### config.mk
export PLATFORM = asap7
export DESIGN_NAME = msrv32_trap_sequencer
export DESIGN_NICKNAME = d
export VERILOG_FILES = /design/src/rtl/msrv32_trap_sequencer.sv
export SDC_FILE = /design/constraint.sdc
export NUM_CORES = 1
export LEC_CHECK = 0
export BUFFER_PORTS_ARGS = -buffer_cell BUFx2_ASAP7_75t_R
export CAP_MARGIN = 10
export CORE_UTILIZATION = 46
export CORNER = BC
export CTS_CLUSTER_DIAMETER = 10
export CTS_CLUSTER_SIZE = 20
export DETAILED_ROUTE_END_ITERATION = 6
export GPL_ROUTABILITY_DRIVEN = 0
export PLACE_DENSITY = 0.88
export SYNTH_ARGS = -nofsm -noshare
export SYNTH_HDL_FRONTEND = slang
export SYNTH_SLANG_ARGS = --single-unit
### constraint.sdc
# times in ps, capacitances in fF
create_clock -name clk_in -period 180 [get_ports clk_in]
set_input_delay 36 -clock clk_in [delete_from_list [all_inputs] [get_ports clk_in]]
set_output_delay 36 -clock clk_in [all_outputs]
set_load 2 [all_outputs]
### src/rtl/msrv32_trap_sequencer.sv
// Purpose : machine-mode trap/return sequencer driving the CSR trap strobes,
//           fetch PC-select and pipeline flush.
// Latency : Moore strobes, so a trap is taken 1 cycle after its request is sampled.
// Backpressure: none; sources hold their level into S_OPERATING to be taken.
//
// Ports:
//   clk_in, rst_in (async, active-low)
//   exception inputs  : misaligned_instr_in, illegal_instr_in, ebreak_in,
//                       misaligned_load_in, misaligned_store_in, ecall_in
//   mret_in           : MRET decoded
//   interrupt inputs  : mie_in, meie/mtie/msie_in, meip/mtip/msip_in
//   CSR strobes       : set_epc_out, set_cause_out, cause_out[3:0], i_or_e_out,
//                       misaligned_exception_out, mie_clear_out, mie_set_out,
//                       instret_inc_out
//   fetch control     : pc_src_out[1:0], flush_out
module msrv32_trap_sequencer #(
    parameter int BOOT_HOLD = 2
) (
    input  logic       clk_in,
    input  logic       rst_in,
    input  logic       misaligned_instr_in,
    input  logic       illegal_instr_in,
    input  logic       ebreak_in,
    input  logic       misaligned_load_in,
    input  logic       misaligned_store_in,
    input  logic       ecall_in,
    input  logic       mret_in,
    input  logic       mie_in,
    input  logic       meie_in,
    input  logic       mtie_in,
    input  logic       msie_in,
    input  logic       meip_in,
    input  logic       mtip_in,
    input  logic       msip_in,
    output logic       set_epc_out,
    output logic       set_cause_out,
    output logic [3:0] cause_out,
    output logic       i_or_e_out,
    output logic       misaligned_exception_out,
    output logic       mie_clear_out,
    output logic       mie_set_out,
    output logic       instret_inc_out,
    output logic [1:0] pc_src_out,
    output logic       flush_out
);

    typedef enum logic [1:0] {
        S_RESET       = 2'b00,
        S_OPERATING   = 2'b01,
        S_TRAP_TAKEN  = 2'b10,
        S_TRAP_RETURN = 2'b11
    } state_t;

    localparam logic [1:0] PC_BOOT = 2'b00;
    localparam logic [1:0] PC_NEXT = 2'b01;
    localparam logic [1:0] PC_EPC  = 2'b10;
    localparam logic [1:0] PC_TRAP = 2'b11;

    localparam logic [3:0] CAUSE_MIS_INSTR = 4'd0;
    localparam logic [3:0] CAUSE_ILLEGAL   = 4'd2;
    localparam logic [3:0] CAUSE_EBREAK    = 4'd3;
    localparam logic [3:0] CAUSE_MIS_LOAD  = 4'd4;
    localparam logic [3:0] CAUSE_MIS_STORE = 4'd6;
    localparam logic [3:0] CAUSE_ECALL     = 4'd11;
    localparam logic [3:0] CAUSE_IRQ_EXT   = 4'd11;
    localparam logic [3:0] CAUSE_IRQ_SW    = 4'd3;
    localparam logic [3:0] CAUSE_IRQ_TMR   = 4'd7;

    localparam int CNT_W = (BOOT_HOLD < 2) ? 1 : $clog2(BOOT_HOLD);
    localparam logic [CNT_W-1:0] CNT_LAST = CNT_W'(BOOT_HOLD - 1);

    state_t           state_q, state_d;
    logic [CNT_W-1:0] boot_cnt_q, boot_cnt_d;
    logic [3:0]       cause_q, cause_d;
    logic             i_or_e_q, i_or_e_d;
    logic             misaligned_q, misaligned_d;

    logic       exc;
    logic       irq;
    logic       irq_ext, irq_sw, irq_tmr;
    logic [3:0] exc_cause;
    logic       exc_misaligned;
    logic [3:0] irq_cause;

    // Request decode
    assign exc = misaligned_instr_in | illegal_instr_in | ebreak_in |
                 misaligned_load_in | misaligned_store_in | ecall_in;

    assign irq_ext = meie_in & meip_in;
    assign irq_sw  = msie_in & msip_in;
    assign irq_tmr = mtie_in & mtip_in;
    assign irq     = mie_in & (irq_ext | irq_sw | irq_tmr);

    // Exception cause priority encoder; only the misaligned class sets mtval from iadder.
    always_comb begin
        exc_cause      = CAUSE_ECALL;
        exc_misaligned = 1'b0;
        if (misaligned_instr_in) begin
            exc_cause      = CAUSE_MIS_INSTR;
            exc_misaligned = 1'b1;
        end else if (illegal_instr_in) begin
            exc_cause = CAUSE_ILLEGAL;
        end else if (ebreak_in) begin
            exc_cause = CAUSE_EBREAK;
        end else if (misaligned_load_in) begin
            exc_cause      = CAUSE_MIS_LOAD;
            exc_misaligned = 1'b1;
        end else if (misaligned_store_in) begin
            exc_cause      = CAUSE_MIS_STORE;
            exc_misaligned = 1'b1;
        end
    end

    // Interrupt cause priority: external, software, timer.
    always_comb begin
        irq_cause = CAUSE_IRQ_TMR;
        if (irq_ext) begin
            irq_cause = CAUSE_IRQ_EXT;
        end else if (irq_sw) begin
            irq_cause = CAUSE_IRQ_SW;
        end
    end

    // State and trap-info registers
    always_ff @(posedge clk_in or negedge rst_in) begin
        if (!rst_in) begin
            state_q      <= S_RESET;
            boot_cnt_q   <= '0;
            cause_q      <= 4'd0;
            i_or_e_q     <= 1'b0;
            misaligned_q <= 1'b0;
        end else begin
            state_q      <= state_d;
            boot_cnt_q   <= boot_cnt_d;
            cause_q      <= cause_d;
            i_or_e_q     <= i_or_e_d;
            misaligned_q <= misaligned_d;
        end
    end

    // Next-state and trap-info capture
    always_comb begin
        state_d      = state_q;
        boot_cnt_d   = boot_cnt_q;
        cause_d      = cause_q;
        i_or_e_d     = i_or_e_q;
        misaligned_d = misaligned_q;

        unique case (state_q)
            S_RESET: begin
                if (boot_cnt_q == CNT_LAST) begin
                    state_d = S_OPERATING;
                end else begin
                    boot_cnt_d = boot_cnt_q + 1'b1;
                end
            end
            S_OPERATING: begin
                if (exc) begin
                    state_d      = S_TRAP_TAKEN;
                    cause_d      = exc_cause;
                    i_or_e_d     = 1'b0;
                    misaligned_d = exc_misaligned;
                end else if (irq) begin
                    state_d      = S_TRAP_TAKEN;
                    cause_d      = irq_cause;
                    i_or_e_d     = 1'b1;
                    misaligned_d = 1'b0;
                end else if (mret_in) begin
                    state_d = S_TRAP_RETURN;
                end
            end
            // Both trap states last one cycle; requests seen here are dropped.
            S_TRAP_TAKEN:  state_d = S_OPERATING;
            S_TRAP_RETURN: state_d = S_OPERATING;
            default:       state_d = S_RESET;
        endcase
    end

    // Moore outputs decoded from the state register. Because reset clears the
    // state asynchronously, the strobes vanish in the same cycle reset goes low.
    always_comb begin
        set_epc_out   = 1'b0;
        set_cause_out = 1'b0;
        mie_clear_out = 1'b0;
        mie_set_out   = 1'b0;
        pc_src_out    = PC_BOOT;
        flush_out     = 1'b1;

        unique case (state_q)
            S_RESET: begin
                pc_src_out = PC_BOOT;
                flush_out  = 1'b1;
            end
            S_OPERATING: begin
                pc_src_out = PC_NEXT;
                flush_out  = 1'b0;
            end
            S_TRAP_TAKEN: begin
                set_epc_out   = 1'b1;
                set_cause_out = 1'b1;
                mie_clear_out = 1'b1;
                pc_src_out    = PC_TRAP;
                flush_out     = 1'b1;
            end
            S_TRAP_RETURN: begin
                mie_set_out = 1'b1;
                pc_src_out  = PC_EPC;
                flush_out   = 1'b1;
            end
            default: begin
                pc_src_out = PC_BOOT;
                flush_out  = 1'b1;
            end
        endcase
    end

    // MRET itself retires; only an instruction being trapped does not.
    assign instret_inc_out = (state_q == S_OPERATING) & ~exc & ~irq;

    assign cause_out                = cause_q;
    assign i_or_e_out               = i_or_e_q;
    assign misaligned_exception_out = misaligned_q;

endmodule

### asap7_excerpts/config.mk
# Excerpt of asap7/config.mk
# A value set with ?= is a default, which the design's own settings replace.
export DONT_USE_CELLS          = *x1p*_ASAP7* *xp*_ASAP7*
export DONT_USE_CELLS          += SDF* ICG*
export PLACE_DENSITY ?= 0.60
export MIN_ROUTING_LAYER       ?= M2
export MIN_CLK_ROUTING_LAYER   ?= M4
export MAX_ROUTING_LAYER       ?= M7
### asap7_excerpts/tech.lef
# Excerpt of asap7/lef/asap7_tech_1x_201209.lef
LAYER M2
  TYPE ROUTING ;
  DIRECTION HORIZONTAL ;
  WIDTH 0.018 ;
  PITCH 0.045 0.036 ;
END M2
LAYER M3
  TYPE ROUTING ;
  DIRECTION VERTICAL ;
  PITCH 0.036 ;
  WIDTH 0.018 ;
END M3
LAYER M4
  TYPE ROUTING ;
  DIRECTION HORIZONTAL ;
  PITCH 0.048 ;
  WIDTH 0.024 ;
END M4
LAYER M5
  TYPE ROUTING ;
  DIRECTION VERTICAL ;
  PITCH 0.048 ;
  WIDTH 0.024 ;
END M5
LAYER M6
  TYPE ROUTING ;
  DIRECTION HORIZONTAL ;
  PITCH 0.064 ;
  WIDTH 0.032 ;
END M6
LAYER M7
  TYPE ROUTING ;
  DIRECTION VERTICAL ;
  PITCH 0.064 ;
  WIDTH 0.032 ;
  TYPE ROUTING ;
  DIRECTION VERTICAL ;
END M7
# Excerpt of asap7/lef/asap7sc7p5t_28_R_1x_220121a.lef
SITE asap7sc7p5t
  CLASS CORE ;
  SIZE 0.054 BY 0.270 ;
END asap7sc7p5t
### asap7_excerpts/setRC.tcl
# Excerpt of asap7/setRC.tcl
# Resistance in kohm and capacitance in fF, per um of wire. Final timing uses extracted values instead.
set_layer_rc -layer M2 -resistance 4.62311E-02 -capacitance 1.84542E-01
set_layer_rc -layer M3 -resistance 3.63251E-02 -capacitance 1.53955E-01
set_layer_rc -layer M4 -resistance 2.03083E-02 -capacitance 1.89434E-01
set_layer_rc -layer M5 -resistance 1.93005E-02 -capacitance 1.71593E-01
set_layer_rc -layer M6 -resistance 1.18619E-02 -capacitance 1.76146E-01
set_layer_rc -layer M7 -resistance 1.25311E-02 -capacitance 1.47030E-01
set_wire_rc -signal -resistance 3.23151E-02 -capacitance 1.73323E-01
set_wire_rc -clock -resistance 5.13971E-02 -capacitance 1.44549E-01
### asap7_excerpts/cells.lib
/* Parts of the Liberty data used for synthesis and timing (excerpt, values as in the source).
   Cells: for some kinds of gate, the type with the most instances after synthesis of run 1. Some
   cells of the worst setup path after layout of run 1 are included. Delay tables are given for some
   arcs of that path. Further tables are examples, with their first few index points only. All files
   have the units and conditions of the first. Other cells, attributes and tables are omitted. */
/* asap7/lib/NLDM/asap7sc7p5t_AO_RVT_FF_nldm_211120.lib.gz */
library (asap7sc7p5t_AO_RVT_FF_nldm_211120) {
  delay_model : table_lookup;
  capacitive_load_unit (1,ff);
  leakage_power_unit : "1pW";
  time_unit : "1ps";
  voltage_unit : "1V";
  input_threshold_pct_fall : 50;
  input_threshold_pct_rise : 50;
  nom_temperature : 0;
  nom_voltage : 0.77;
  output_threshold_pct_fall : 50;
  output_threshold_pct_rise : 50;
  slew_lower_threshold_pct_fall : 10;
  slew_lower_threshold_pct_rise : 10;
  slew_upper_threshold_pct_fall : 90;
  slew_upper_threshold_pct_rise : 90;
  operating_conditions (PVT_0P77V_0C) {
    process : 1;
    temperature : 0;
    voltage : 0.77;
  }
  cell (AOI21x1_ASAP7_75t_R) {
    area : 0.11664;
    leakage_power () {
      value : 80.7926;
    }
    pin (Y) {
      direction : output;
      function : "(!A1 * !B) + (!A2 * !B)";
    }
    pin (A1) {
      direction : input;
      capacitance : 1.23979;
    }
    pin (A2) {
      direction : input;
      capacitance : 1.08977;
    }
    pin (B) {
      direction : input;
      capacitance : 1.24162;
    }
  }
}
/* asap7/lib/NLDM/asap7sc7p5t_INVBUF_RVT_FF_nldm_220122.lib.gz */
library (asap7sc7p5t_INVBUF_RVT_FF_nldm_211120) {
  lu_table_template (delay_template_7x7_x1) {
    variable_1 : input_net_transition;
    variable_2 : total_output_net_capacitance;
  }
  cell (BUFx2_ASAP7_75t_R) {
    area : 0.0729;
    pin (Y) {
      direction : output;
      function : "A";
      timing () {
        related_pin : "A";
        timing_sense : positive_unate;
        timing_type : combinational;
        cell_rise (delay_template_7x7_x1) {
          index_1 ("5, 10, 20, 40, 80, 160, 320");
          index_2 ("1.44, 2.88, 5.76, 11.52, 23.04, 46.08, 92.16");
          values ( \
            "12.833, 15.1458, 19.2469, 27.0069, 42.2618, 72.6543, 133.354", \
            "14.375, 16.6819, 20.7855, 28.5441, 43.7948, 74.1835, 134.892", \
            "17.1077, 19.4002, 23.4934, 31.2509, 46.5124, 76.8973, 137.61", \
            "20.8177, 23.184, 27.2907, 35.1222, 50.3904, 80.7705, 141.482", \
            "25.6039, 28.1015, 32.3042, 40.0777, 55.4388, 85.8452, 146.558", \
            "31.6728, 34.398, 38.8072, 46.5747, 61.8341, 92.0182, 152.527", \
            "38.4882, 41.6179, 46.4592, 54.3858, 69.8277, 100.137, 160.306" \
          );
        }
      }
    }
    pin (A) {
      direction : input;
      capacitance : 0.577042;
    }
  }
  cell (INVx1_ASAP7_75t_R) {
    area : 0.04374;
    leakage_power () {
      value : 32.6162;
    }
    pin (Y) {
      direction : output;
      function : "!A";
    }
    pin (A) {
      direction : input;
      capacitance : 0.683716;
    }
  }
}
/* asap7/lib/NLDM/asap7sc7p5t_OA_RVT_FF_nldm_211120.lib.gz */
library (asap7sc7p5t_OA_RVT_FF_nldm_211120) {
  cell (OAI21x1_ASAP7_75t_R) {
    area : 0.11664;
    leakage_power () {
      value : 91.5746;
    }
    pin (Y) {
      direction : output;
      function : "(!A1 * !A2) + (!B)";
    }
    pin (A1) {
      direction : input;
      capacitance : 1.23921;
    }
    pin (A2) {
      direction : input;
      capacitance : 1.07892;
    }
    pin (B) {
      direction : input;
      capacitance : 1.37889;
    }
  }
}
/* asap7/lib/NLDM/asap7sc7p5t_SIMPLE_RVT_FF_nldm_211120.lib.gz */
library (asap7sc7p5t_SIMPLE_RVT_FF_nldm_250407) {
  lu_table_template (delay_template_7x7) {
    variable_1 : input_net_transition;
    variable_2 : total_output_net_capacitance;
  }
  cell (NAND2x2_ASAP7_75t_R) {
    area : 0.1458;
    pin (Y) {
      direction : output;
      function : "(!A) + (!B)";
      timing () {
        related_pin : "B";
        timing_sense : negative_unate;
        timing_type : combinational;
        cell_rise (delay_template_7x7) {
          index_1 ("5, 10, 20, 40, 80, 160, 320");
          index_2 ("1.44, 2.88, 5.76, 11.52, 23.04, 46.08, 92.16");
          values ( \
            "6.34255, 8.44249, 12.4331, 20.1678, 35.4578, 65.9191, 126.773", \
            "7.92297, 10.0419, 14.0515, 21.8378, 37.182, 67.673, 128.519", \
            "10.1703, 12.9648, 17.418, 25.23, 40.6147, 71.1516, 132.055", \
            "13.4707, 17.103, 22.9483, 32.1045, 47.5638, 78.1597, 139.102", \
            "18.4065, 23.1983, 30.8732, 42.9056, 61.3501, 92.3147, 153.208", \
            "26.0384, 32.2279, 42.4121, 58.3301, 82.613, 119.963, 181.664", \
            "38.362, 46.5426, 59.8287, 80.7345, 113.105, 162.384, 237.035" \
          );
        }
      }
    }
    pin (A) {
      direction : input;
      capacitance : 2.09909;
    }
    pin (B) {
      direction : input;
      capacitance : 2.22176;
    }
  }
  cell (NOR2x1_ASAP7_75t_R) {
    area : 0.08748;
    cell_leakage_power : 45.8729;
    leakage_power () {
      value : 45.8729;
    }
    pin (Y) {
      direction : output;
      function : "(!A * !B)";
    }
    pin (A) {
      direction : input;
      capacitance : 1.08944;
    }
    pin (B) {
      direction : input;
      capacitance : 1.10419;
    }
  }
}
/* asap7/lib/NLDM/asap7sc7p5t_SEQ_RVT_FF_nldm_220123.lib */
library (asap7sc7p5t_SEQ_RVT_FF_nldm_220123) {
  lu_table_template (delay_template_7x7) {
    variable_1 : input_net_transition;
    variable_2 : total_output_net_capacitance;
  }
  power_lut_template (passive_power_template_7x1) {
    variable_1 : input_transition_time;
  }
  cell (DFFASRHQNx1_ASAP7_75t_R) {
    area : 0.37908;
    leakage_power () {
      value : 190.671;
    }
    pin (QN) {
      direction : output;
      function : "IQN";
      timing () {
        related_pin : "CLK";
        timing_sense : non_unate;
        timing_type : rising_edge;
        cell_fall (delay_template_7x7) {
          index_1 ("5, 10, 20, 40, 80, 160, 320");
          index_2 ("0.72, 1.44, 2.88, 5.76, 11.52, 23.04, 46.08");
          values ( \
            "36.5224, 40.4407, 46.7566, 56.3899, 71.9257, 99.6584, 153.253", \
            "38.0546, 41.9779, 48.2945, 57.9249, 73.4601, 101.169, 154.744", \
            "40.8568, 44.7739, 51.0991, 60.73, 76.2625, 103.966, 157.508", \
            "45.0069, 48.9207, 55.2367, 64.8754, 80.4174, 108.155, 161.747", \
            "50.5199, 54.4289, 60.7485, 70.3828, 85.9414, 113.695, 167.257", \
            "57.7569, 61.6462, 67.9493, 77.5765, 93.1119, 120.851, 174.49", \
            "66.8251, 70.6945, 76.9778, 86.5942, 102.135, 129.85, 183.41" \
          );
        }
      }
    }
    pin (CLK) {
      direction : input;
      capacitance : 0.503152;
      internal_power () {
        when : "(!D * !RESETN * !SETN * !QN)";
        rise_power (passive_power_template_7x1) {
          index_1 ("5, 10");
          values ( \
            "0.3345, 0.32966" \
          );
        }
      }
    }
    pin (D) {
      direction : input;
      capacitance : 0.623429;
    }
    pin (RESETN) {
      direction : input;
      capacitance : 0.802909;
    }
    pin (SETN) {
      direction : input;
      capacitance : 1.16446;
    }
    ff (IQN,IQNN) {
      clear : "!SETN";
      clocked_on : "CLK";
      next_state : "!D";
      preset : "!RESETN";
    }
  }
}
# Word level (Yosys, flattened, before mapping)
# Index checks and enable logic that the tools add are counted.
# op_classes
n_addsub,1
n_eq_ne,5
muxes,28
n_bitwise,15
reduce_logical,6
# ops
op,n
$mux 4,8
$mux 1,12
$mux 2,4
$pmux 2 s4,1
$or 1x1->1,7
$and 1x1->1,6
$pmux 2 s3,1
$eq 2x2->1 const B,2
$ne 4x4->1 const B,1
$reduce_and 2->1,2
$mux 3,1
$reduce_or 3->1,1
$eq 2x1->1 const B,1
$logic_not 2->1,1
$ne 2x2->1 const B,1
$not 1->1,2
$pmux 1 s2,1
$reduce_bool 2->1,1
$reduce_or 2->1,1
$add 1x1->1 const B,1
# totals
ff_bits,9
input_bits,16
output_inout_bits,14
wordCells,60

# Logic depth before layout (Yosys ltp)
# Gate-level depths: netlist of run 1.
# logic_depth
ltp_word,8
depth_mapped,4
ltp_nobuf,4

# Least setup slack after synthesis of run 1
# OpenSTA, ideal clock, no wires.
# synth_path
path_kind,input to output
start,in misaligned_instr_in
end,out instret_inc_out
arrival_ps,140.8
t_required_ps,144.0
path_slack_ps,3.2
stages,3
path_buffers,0
path_cell_list,OR5x1 AOI211x1 AND3x1
# synth_via
elab_chain_cells,8
# synth_rtl
element,line_no,text
start: declaration,21,"input logic misaligned_instr_in,"
$or 1x1->1 (3 in a row),86,assign exc = misaligned_instr_in | illegal_instr_in | ebreak_in |
$or 1x1->1 (2 in a row),87,misaligned_load_in | misaligned_store_in | ecall_in;
$not 1->1,218,assign instret_inc_out = (state_q == S_OPERATING) & ~exc & ~irq;
$and 1x1->1 (2 in a row),218,
end: declaration,42,"output logic instret_inc_out,"
# No other way between the ends.

# Worst setup path in the final report of run 1
# layout_path
start,reg state_q[1]
end,out flush_out
# layout_via
elab_chain_cells,3
word_cells_on_any_way,6
classes_between,eq/ne (3); mux (1); reduce/logical (2)
# layout_rtl
element,line_no,text
start: declaration,72,"state_t state_q, state_d;"
start signal: assignment,133,state_q <= state_d;
$eq 2x2->1 / $logic_not 2->1 (equally long branches),189,unique case (state_q)
$reduce_or 3->1 (no source line),-,
$pmux 1 s2 *,189,
end: declaration,44,output logic flush_out
# Every way passes the cells marked *; elsewhere a longest branch is shown, timed or not.

# Cells and area after synthesis of run 1, for the excerpt's cell types
# synth_cells_by_type
cell,n,area_um2
INVx1,10,0.437
DFFASRHQNx1,9,3.412
NOR2x1,6,0.525
AOI21x1,4,0.467
OAI21x1,4,0.467
BUFx2,4,0.292
NAND2x2,1,0.146
other types (16),20,2.304
all cells,58,8.048

# Cell delays on the worst setup path of the routed design of run 1
# With extracted wires. A load is pins plus wire; the timer also models wire resistance, so a delay can differ from the table's value at that load.
# layout_path_start
path_kind,register to output
launch_clock_arrival_ps,28.3
# layout_arcs
cell,arc,edge_in_out,wire_delay_in_ps,input_slew_ps,fanout,output_load_fF,cell_delay_ps,t_out_ps
DFFASRHQNx1,CLK to QN,rise to fall,0.0,13.1,3,2.49,47.4,75.7
BUFx3,A to Y,fall to fall,0.1,25.2,3,3.74,20.4,96.2
NAND2x2,B to Y,fall to rise,0.3,10.3,9,8.57,17.6,114.0
BUFx2,A to Y,rise to rise,0.5,34.0,1,2.48,21.3,135.8
# layout_capture
arrival_ps,136.1
t_required_ps,144.0
path_slack_ps,7.9

==> summary.md, run 1 <==
| Metric | Value |
|---|---|
| Routed Antenna Nets | `0` |
| DR DRC count | `0` |
| H-tree depth | `1` |
| Sequential Power Share | `42.4%` |
| Sink Count | `9` |
| Comb pwr share | `between 20 and 25%` |
| Cell variety after synth | `23` |
| Most frequent cells after synthesis | `10 x INVx1, 9 x DFFASRHQNx1, 6 x NOR2x1` |
| Synthesized flop and latch total | `9` |
| Fin Hold WS | `~5.3 ps` |
| Register area share after synthesis | `~42%` |
| M4 WL | `26 um` |
| Avg WL per Cell | `around 1.3 um` |
| R2R setup slack | `~41 ps` |
| Post-Syn Area per Cell | `around 0.14 um^2` |
| Full die area | `around 38 um^2` |
| # IOs | `30` |
| Total track usage | `6.17%` |
| Fmax | `5810 MHz` |
| Largest net degree at the start of global routing | `10` |
| Clk pwr share | `32.9%` |
| Reg2reg start | `state_q[0]` |
| First-pass GRT wire length | `between 200 and 300 um` |
| Top-area cell type share of the netlist area | `42.4%` |
| Dominant cell type by area after synthesis | `DFFASRHQNx1` |
| CTS root buf | `BUFx2` |
| HP Class | `input pin to asynchronous set/reset pin` |
| Die width | `around 6.2 um` |
| Nets@finish | `roughly 120` |
| Clock Skews | `about 1.5 ps` |
| Status | `complete, no violations` |
| Yosys warns | `1` |
| Worst-path clk slew | `13 ps` |
| Drt initial violations | `4` |
| Worst Path Required | `144 ps` |
| Final setup viols | `0` |
| Core area | `approximately 17 um^2` |
| Pre-Repair DR Iteration Count | `2` |
| Total power | `169 uW` |
| Gr ovfl total | `0` |
| N_diodes | `0` |
| RSZ-0062 raised after global routing | `false` |
| CP Launch Type | `register` |
| NetSw | `52.8 uW` |
| Internal power | `116 uW` |
| CP max FO | `9` |
| Clk buf depth | `2` |
| Port Buffers | `29` |
| Via density | `5.26` |
| Setup TNS | `0 ps` |
| Sw Ratio | `31.3%` |
| Share of cells above drive strength 1 | `between 50% and 60%` |
| Top post-synthesis cells by area | `DFFASRHQNx1 42%, NOR2x1 6.5%, AOI21x1 5.8%` |
| Final Util | `73.2%` |
| Top-count cell post-synth | `INVx1` |
| Cts bufs inserted | `3` |
| Crit path kind | `register to primary output` |
| Final Hold Vio Count | `0` |
| Tmin final | `around 170 ps` |
| Tcrit/Tclk final | `between 90% and 100%` |
| Initial Util | `48.4%` |
| Slew HR | `89.4%` |
| Area Overhead vs Synth | `51.3%` |
| Fin. max-slew vios | `0` |
| R2r worst-path depth | `4` |
| M2 WL | `55 um` |
| Measured slew at the worst slew-check pin | `34.1 ps` |
| Wire length on M3 | `79 um` |
| CTS tree | `done` |
| Detailed Route WL | `170 um` |
| Placed wire-length estimate | `144 um` |
| Worst R2R End | `cause_out[0]` |
| Number of global-route vias before repair | `722` |
| Worst skew pair latency | `28 ps` |
| Nature of the critical path endpoint | `primary output` |
| MaxCap Viol Count | `0` |
| Hold bufs inserted after CTS | `0` |
| Asr flop ratio synth | `100%` |
| Routed via count | `705` |
| VDD IR max | `3.39 mV` |
| Die Height | `6.18 um` |
| PD cells | `roughly 14000 nW/um^2` |
| Fillers | `100` |
| Ys flop type | `DFFASRHQNx1` |
| Synth Instances | `58` |
| Critical path arrival | `between 100 and 150 ps` |
| Leakage | `approximately 0.0065 uW` |
| Row cnt | `15` |
| Post-Syn Area | `8.05 um^2` |
## registers in the layout, summed over array words and instances (netlist names)
signal	count
misaligned_exception_out	1
i_or_e_out	1
state_q	2
cause_out	4
boot_cnt_q	1
## logic make-up after synthesis
logic type,count (synthesis),share of synthesized area (%)
simple gates,16,19.9
other cells,1,0.543
buf+inv,14,9.06
compound gates,17,26.1
flops,9,42.4
xor+xnor,1,1.99
## critical path, stage by stage (launching register included)
cell and delay (ps):
DFFASRHQNx1 47, BUFx3 20, NAND2x2 18, BUFx2 21
## area by class of cell
cell class / instances / area [um^2] / share of cell area, %
inverter: 10 / 0.437 / 3.59
tap: 30 / 0.875 / 7.19
clock buffer: 4 / 0.292 / 2.40
timing repair buffer: 38 / 2.90 / 23.8
tie: 9 / 0.394 / 3.23
multi-input combinational: 34 / 3.86 / 31.7
sequential: 9 / 3.41 / 28.0
## power by group through the flow
| stage | logic, uW | clock network, uW | registers, uW |
|---|---|---|---|
| 2_1_floorplan | 21.5 | 0 | 72.4 |
| 3_3_place_gp | 41.0 | 0 | 72.5 |
| 3_5_place_dp | 41.7 | 0 | 72.7 |
| 4_1_cts | 41.8 | 56.0 | 71.5 |
| 5_1_grt | 43.7 | 58.8 | 71.9 |
| 6_report | 41.7 | 55.6 | 71.5 |
## cell usage in the layout, fill, tap and decap left out, types with 2 or more instances in the layout
master	netlist	routed
AND3x1	2	2
OR5x1	2	2
DFFASRHQNx1	9	9
OA21x2	3	3
BUFx2	4	33
AOI21x1	4	4
TIEHIx1	1	9
OAI21x1	4	4
NOR2x1	6	6
BUFx3	0	9
INVx1	10	10
## layer usage
layer,global-route usage [%],vias to the layer above,part of all wire [%]
M1,-,278,-
M2,11.5,360,32
M3,11.9,53,46
M4,4.80,14,15
M5,2.40,0,5.3
M6,0,0,0
M7,0,-,0
## through the flow
step	cell area [um^2]	setup slack, ps	std cells
2_1_floorplan	8.40	3.22	66
4_1_cts	12.0	0.616	132
3_5_place_dp	11.6	8.96	127
5_1_grt	12.2	2.61	134
3_3_place_gp	11.6	9.22	127
6_report	12.2	7.90	134
## how the worst max path moves through the flow
stage | endpoint | startpoint
final | flush_out | state_q[1]
after global routing | flush_out | state_q[1]
after CTS | mie_clear_out | state_q[1]
after detailed placement | instret_inc_out | misaligned_instr_in
after global placement | instret_inc_out | misaligned_instr_in
after floorplan | instret_inc_out | misaligned_instr_in
## repair_timing
| action | in CTS | in global routing |
|---|---|---|
| cloned | 0 | 0 |
| gates resized for setup | 0 | 0 |
| setup buffers | 1 | 2 |
| setup endpoints to repair | 3 | 3 |
No activity file was read; power rests on OpenSTA's default activity.
==> run 2, diff against run 1 <==
- CELL_PAD_IN_SITES_DETAIL_PLACEMENT: unset -> 1
- CELL_PAD_IN_SITES_GLOBAL_PLACEMENT: unset -> 1
- CORE_UTILIZATION: 46 -> 34
- PLACE_DENSITY: 0.88 -> 0.87
==> run 2 against run 1 <==
Die area increased by 23%. Utilization shrank 18 points. Critical endpoint is now instret_inc_out. Largest cell class unchanged. Critical path depth up 2.
==> summary.md, run 2 (synthesis gave the netlist of run 1 again) <==
| Metric | Value |
|---|---|
| Status | `complete, no violations` |
| Worst-path clk slew | `about 14 ps` |
| Setup WS post-layout | `8.47 ps` |
| DR DRC count | `0` |
| Final setup viols | `0` |
| Routed Antenna Nets | `0` |
| Clk buf depth | `2` |
| Tmin final | `172 ps` |
| Share of cells above drive strength 1 | `52.4%` |
| VDD IR max | `between 4 and 5 mV` |
| H-tree depth | `1` |
| Reg2reg start | `state_q[0]` |
| Area Overhead vs Synth | `52.5%` |
| RSZ-0062 raised after global routing | `false` |
| N_diodes | `0` |
| MaxCap Viol Count | `0` |
| CP max stage cell | `OR5x1` |
| Most frequent cells in the layout | `33 x BUFx2, 9 x INVx1, 9 x DFFASRHQNx1, 9 x TIEHIx1, 7 x BUFx3` |
| Via density | `between 5 and 6` |
| Max FFs per register | `4` |
| Tcrit/Tclk final | `95.3%` |
| Initial Util | `36.5%` |
| CTS root buf | `BUFx2` |
| Routed via count | `a little under 700` |
| Worst R2R End | `cause_out[0]` |
| Most common cell after layout, fill and taps aside | `BUFx2` |
| Port Buffers | `29` |
| Largest net degree at the start of global routing | `10` |
| Detailed Route WL | `~190 um` |
| Setup TNS | `0 ps` |
| CP peak stage delay | `approximately 36 ps` |
| Fmax | `between 5000 and 6000 MHz` |
| Full die area | `roughly 47 um^2` |
| Nature of the critical path endpoint | `primary output` |
| WP buf/inv | `2` |
| Die width | `6.87 um` |
| Worst Path Required | `~140 ps` |
| Critical Path, Cell by Cell | `BUFx2 -> OR5x1 -> AOI211x1 -> AND3x1 -> BUFx2` |
| Cts bufs inserted | `3` |
| Crit path kind | `input pin to primary output` |
| PD cells | `13800 nW/um^2` |
| Placed wire-length estimate | `164 um` |
| Gr ovfl total | `0` |
| # IOs | `30` |
| Clock Skews | `around 1.2 ps` |
| Fillers | `191` |
| Critical path arrival | `136 ps` |
| Avg WL per Cell | `1.36 um` |
| Hold bufs inserted after CTS | `0` |
| Worst skew pair latency | `between 20 and 30 ps` |
| Slew HR | `89.0%` |
| Nets@finish | `120` |
| First-pass GRT wire length | `324 um` |
| Row cnt | `17` |
| CP top delay family | `simple AND/OR/NAND/NOR gates` |
| CP most frequent cell | `BUFx2` |
| Die Height | `6.87 um` |
| Number of global-route vias before repair | `742` |
| Final Hold Vio Count | `0` |
| Leakage | `0.00652 uW` |
| Sink Count | `9` |
| Measured slew at the worst slew-check pin | `between 30 and 40 ps` |
| Core area | `22.1 um^2` |
| Final Util | `between 50% and 60%` |
| Pre-Repair DR Iteration Count | `2` |
| R2R setup slack | `42 ps` |
| HP Class | `input pin to asynchronous set/reset pin` |
| Total track usage | `5.31%` |
| Dpl ws | `roughly 7.6 ps` |
| R2r worst-path depth | `4` |
| CP max FO | `2` |
| Drt initial violations | `3` |
| CP Launch Type | `input pin` |
| CTS tree | `done` |
| Fin. max-slew vios | `0` |
==> run 2: cell count changes in the layout (fill, tap and decap cells not counted), sizes merged <==
cell	change
BUF	-1
==> run 2: power by group <==
group / internal [uW] / total [uW] / switching (uW)
registers: 65.8 / 71.5 / 5.73
clock network: 29.4 / 56.5 / 27.1
logic: 20.8 / 41.5 / 20.7
total: 116 / 170 / 53.5
==> run 2: final cells by class <==
type,count,area (um^2),area share [%]
inverters,10,0.452,3.68
tie cells,9,0.394,3.21
multi-input cells,34,3.86,31.5
repair buffers,37,2.87,23.4
clock buffers,4,0.292,2.38
well taps,34,0.991,8.08
flip-flops and latches,9,3.41,27.8
==> run 2: metal layers <==
layer	vias to the layer above	track usage (%)	part of all wire [%]	routed length, um
M1	276	-	-	-
M5	0	2.28	4.3	8
M4	11	3.95	13	24
M7	-	0	0	0
M2	357	9.59	36	67
M3	46	10.3	47	87
M6	0	0	0	0
==> run 2: repair_timing <==
action	in CTS	in global routing
pin swaps	0	0
cloned	0	0
setup buffers	1	1
gates resized for setup	1	0
endpoints found under the setup margin	3	1
==> run 2: how the worst max path moves through the flow <==
stage                                  to                 from  cells past startpoint  slack, ps
after global placement    instret_inc_out  misaligned_instr_in                      5          9
after global routing            flush_out           state_q[0]                      3          5
after floorplan           instret_inc_out  misaligned_instr_in                      3          3
final                     instret_inc_out  misaligned_instr_in                      5          8
after CTS                       flush_out           state_q[1]                      2          4
after detailed placement  instret_inc_out  misaligned_instr_in                      5          8
==> run 2: worst register-to-register path, stage by stage, from the launching register on <==
cell and delay (ps):
DFFASRHQNx1 43, INVx1 19, NAND2x2 17, OR5x1 38
OAI21x1 7
==> run 2: stage by stage <==
| step | hold slack (ps) | total power [uW] | instances | instance area, um^2 |
|---|---|---|---|---|
| 3_3_place_gp | 36.8 | 114 | 131 | 11.7 |
| 2_1_floorplan | 19.1 | 93.9 | 66 | 8.40 |
| 6_report | 4.48 | 170 | 137 | 12.3 |
| 5_1_grt | 4.97 | 174 | 137 | 12.3 |
| 4_1_cts | 5.23 | 170 | 136 | 12.1 |
| 3_5_place_dp | 37.8 | 115 | 131 | 11.7 |
==> run 3, diff against run 2 <==
- clock period: 180 -> 168 ps (I/O delays scaled with it)
==> run 3 against run 2 <==
Critical path depth did not move. Flip-flop and latch count did not move. Register-to-register slack got worse by 24 ps. Setup slack got worse by 6.5 ps. Clock-buffer cell count did not move. Critical endpoint unchanged.
==> summary.md, run 3 (synthesis gave the netlist of run 1 again) <==
| Metric | Value |
|---|---|
| Final std cells w/o fill | `142` |
| MaxCap Viol Count | `0` |
| Avg WL per Cell | `1.36 um` |
| Area Overhead vs Synth | `58.2%` |
| Row cnt | `17` |
| Uppermost layer routed | `M5` |
| Wire length on M3 | `about 93 um` |
| Nature of the critical path endpoint | `primary output` |
| Measured slew at the worst slew-check pin | `30.9 ps` |
| Pre-Repair DR Iteration Count | `3` |
| Die Height | `6.87 um` |
| Slew HR | `90.3%` |
| Routed Antenna Nets | `0` |
| Routed via count | `689` |
| Dpl ws | `-0.642 ps` |
| Nets@finish | `125` |
| H-tree depth | `1` |
| Sink Count | `9` |
| Full die area | `approximately 47 um^2` |
| Number of global-route vias before repair | `764` |
| Hold bufs inserted after CTS | `0` |
| N_diodes | `0` |
| Status | `complete, no violations` |
| Most frequent cells in the layout | `32 x BUFx2, 13 x BUFx3, 9 x INVx1, 9 x DFFASRHQNx1, 9 x TIEHIx1` |
| Final Hold Vio Count | `0` |
| M2 WL | `64 um` |
| Worst Path Required | `approximately 130 ps` |
| Crit path kind | `input pin to primary output` |
| Via density | `4.85` |
| CP Launch Type | `input pin` |
| PD cells | `14500 nW/um^2` |
| Total track usage | `5.52%` |
| Share of cells above drive strength 1 | `a little over half` |
| Gr ovfl total | `0` |
| Port Buffers | `29` |
| M4 WL | `between 20 and 30 um` |
| Setup WS post-layout | `1.94 ps` |
| Drt initial violations | `20` |
| Clock Skews | `1.24 ps` |
| Max FFs per register | `4` |
| Final setup viols | `0` |
| Clk buf depth | `2` |
| Worst-path clk slew | `13 ps` |
| Largest net degree at the start of global routing | `10` |
| Reg2reg start | `state_q[0]` |
| Critical path arrival | `132 ps` |
| Cts bufs inserted | `3` |
| Die width | `slightly below 7 um` |
| HP Class | `input pin to asynchronous set/reset pin` |
| VDD IR max | `3.81 mV` |
| CP startpoint | `misaligned_load_in` |
| Core area | `22.1 um^2` |
| First-pass GRT wire length | `335 um` |
| CP max FO | `2` |
| Tmin final | `166 ps` |
| Tcrit/Tclk final | `between 90% and 100%` |
| CTS tree | `done` |
| Worst skew pair latency | `28 ps` |
| DR DRC count | `0` |
| RSZ-0062 raised after global routing | `true` |
| Detailed Route WL | `approximately 190 um` |
| Fmax | `6020 MHz` |
| # IOs | `30` |
| CTS root buf | `BUFx2` |
| Fin. max-slew vios | `0` |
| Final Util | `57.7%` |
| Leakage | `between 0.006 and 0.007 uW` |
| Most common cell after layout, fill and taps aside | `BUFx2` |
| Placed wire-length estimate | `168 um` |
| Initial Util | `36.5%` |
| Inst Count DP | `134` |
-- run 3: final timing paths --
path                                   endpoint  slack (ps)  cells after the start
worst min register to register       boot_cnt_q          38                      1
max in group asynchronous          cause_out[0]         155                      1
worst max-delay path            instret_inc_out           2                      5
min in group clk_in                  state_q[1]          17                      3
worst max register to register     cause_out[0]          19                      5
worst min-delay path               cause_out[3]           2                      1
-- run 3: critical path, stage by stage --
cell	delay (ps)
BUFx2	12
OR5x1	37
AOI211x1	16
AND3x1	20
BUFx3	14
-- run 3: final cells by class --
| type | count | area, um^2 |
|---|---|---|
| Clock buffer | 4 | 0.292 |
| Tap cell | 34 | 0.991 |
| Inverter | 10 | 0.452 |
| Timing Repair Buffer | 42 | 3.32 |
| Sequential cell | 9 | 3.41 |
| Tie cell | 9 | 0.394 |
| Fill cell | 174 | 9.33 |
| Multi-Input combinational cell | 34 | 3.86 |
-- run 3: per-stage QoR --
| step | instance area, um^2 | total power (uW) | setup TNS (ps) | hold slack, ps |
|---|---|---|---|---|
| final | 12.7 | 184 | 0 | 2.27 |
| after global routing | 12.7 | 190 | -2.97 | 2.03 |
| after CTS | 12.5 | 184 | 0 | 3.19 |
| after detailed placement | 12.0 | 125 | -0.642 | 37.2 |
| after global placement | 12.0 | 124 | 0 | 36.9 |
| after floorplan | 8.40 | 101 | -3.98 | 16.7 |
-- run 3: what timing repair did --
action,CTS,global route
pin swaps,1,2
setup endpoints to repair,5,4
gates resized for setup,1,1
setup buffers,2,2
cloned,0,0
-- run 3: power breakdown --
part / internal [uW] / total, uW / switching, uW
Combinational: 24.5 / 47.2 / 22.7
Sequential: 70.5 / 76.8 / 6.29
Clock: 31.5 / 60.2 / 28.7
Total: 126 / 184 / 57.8
-- run 3: routing by layer --
layer,global-route usage [%],up-vias
M4,4.80,11
M5,2.45,0
M6,0,0
M3,10.7,38
M2,9.28,354
M1,-,286
M7,0,-
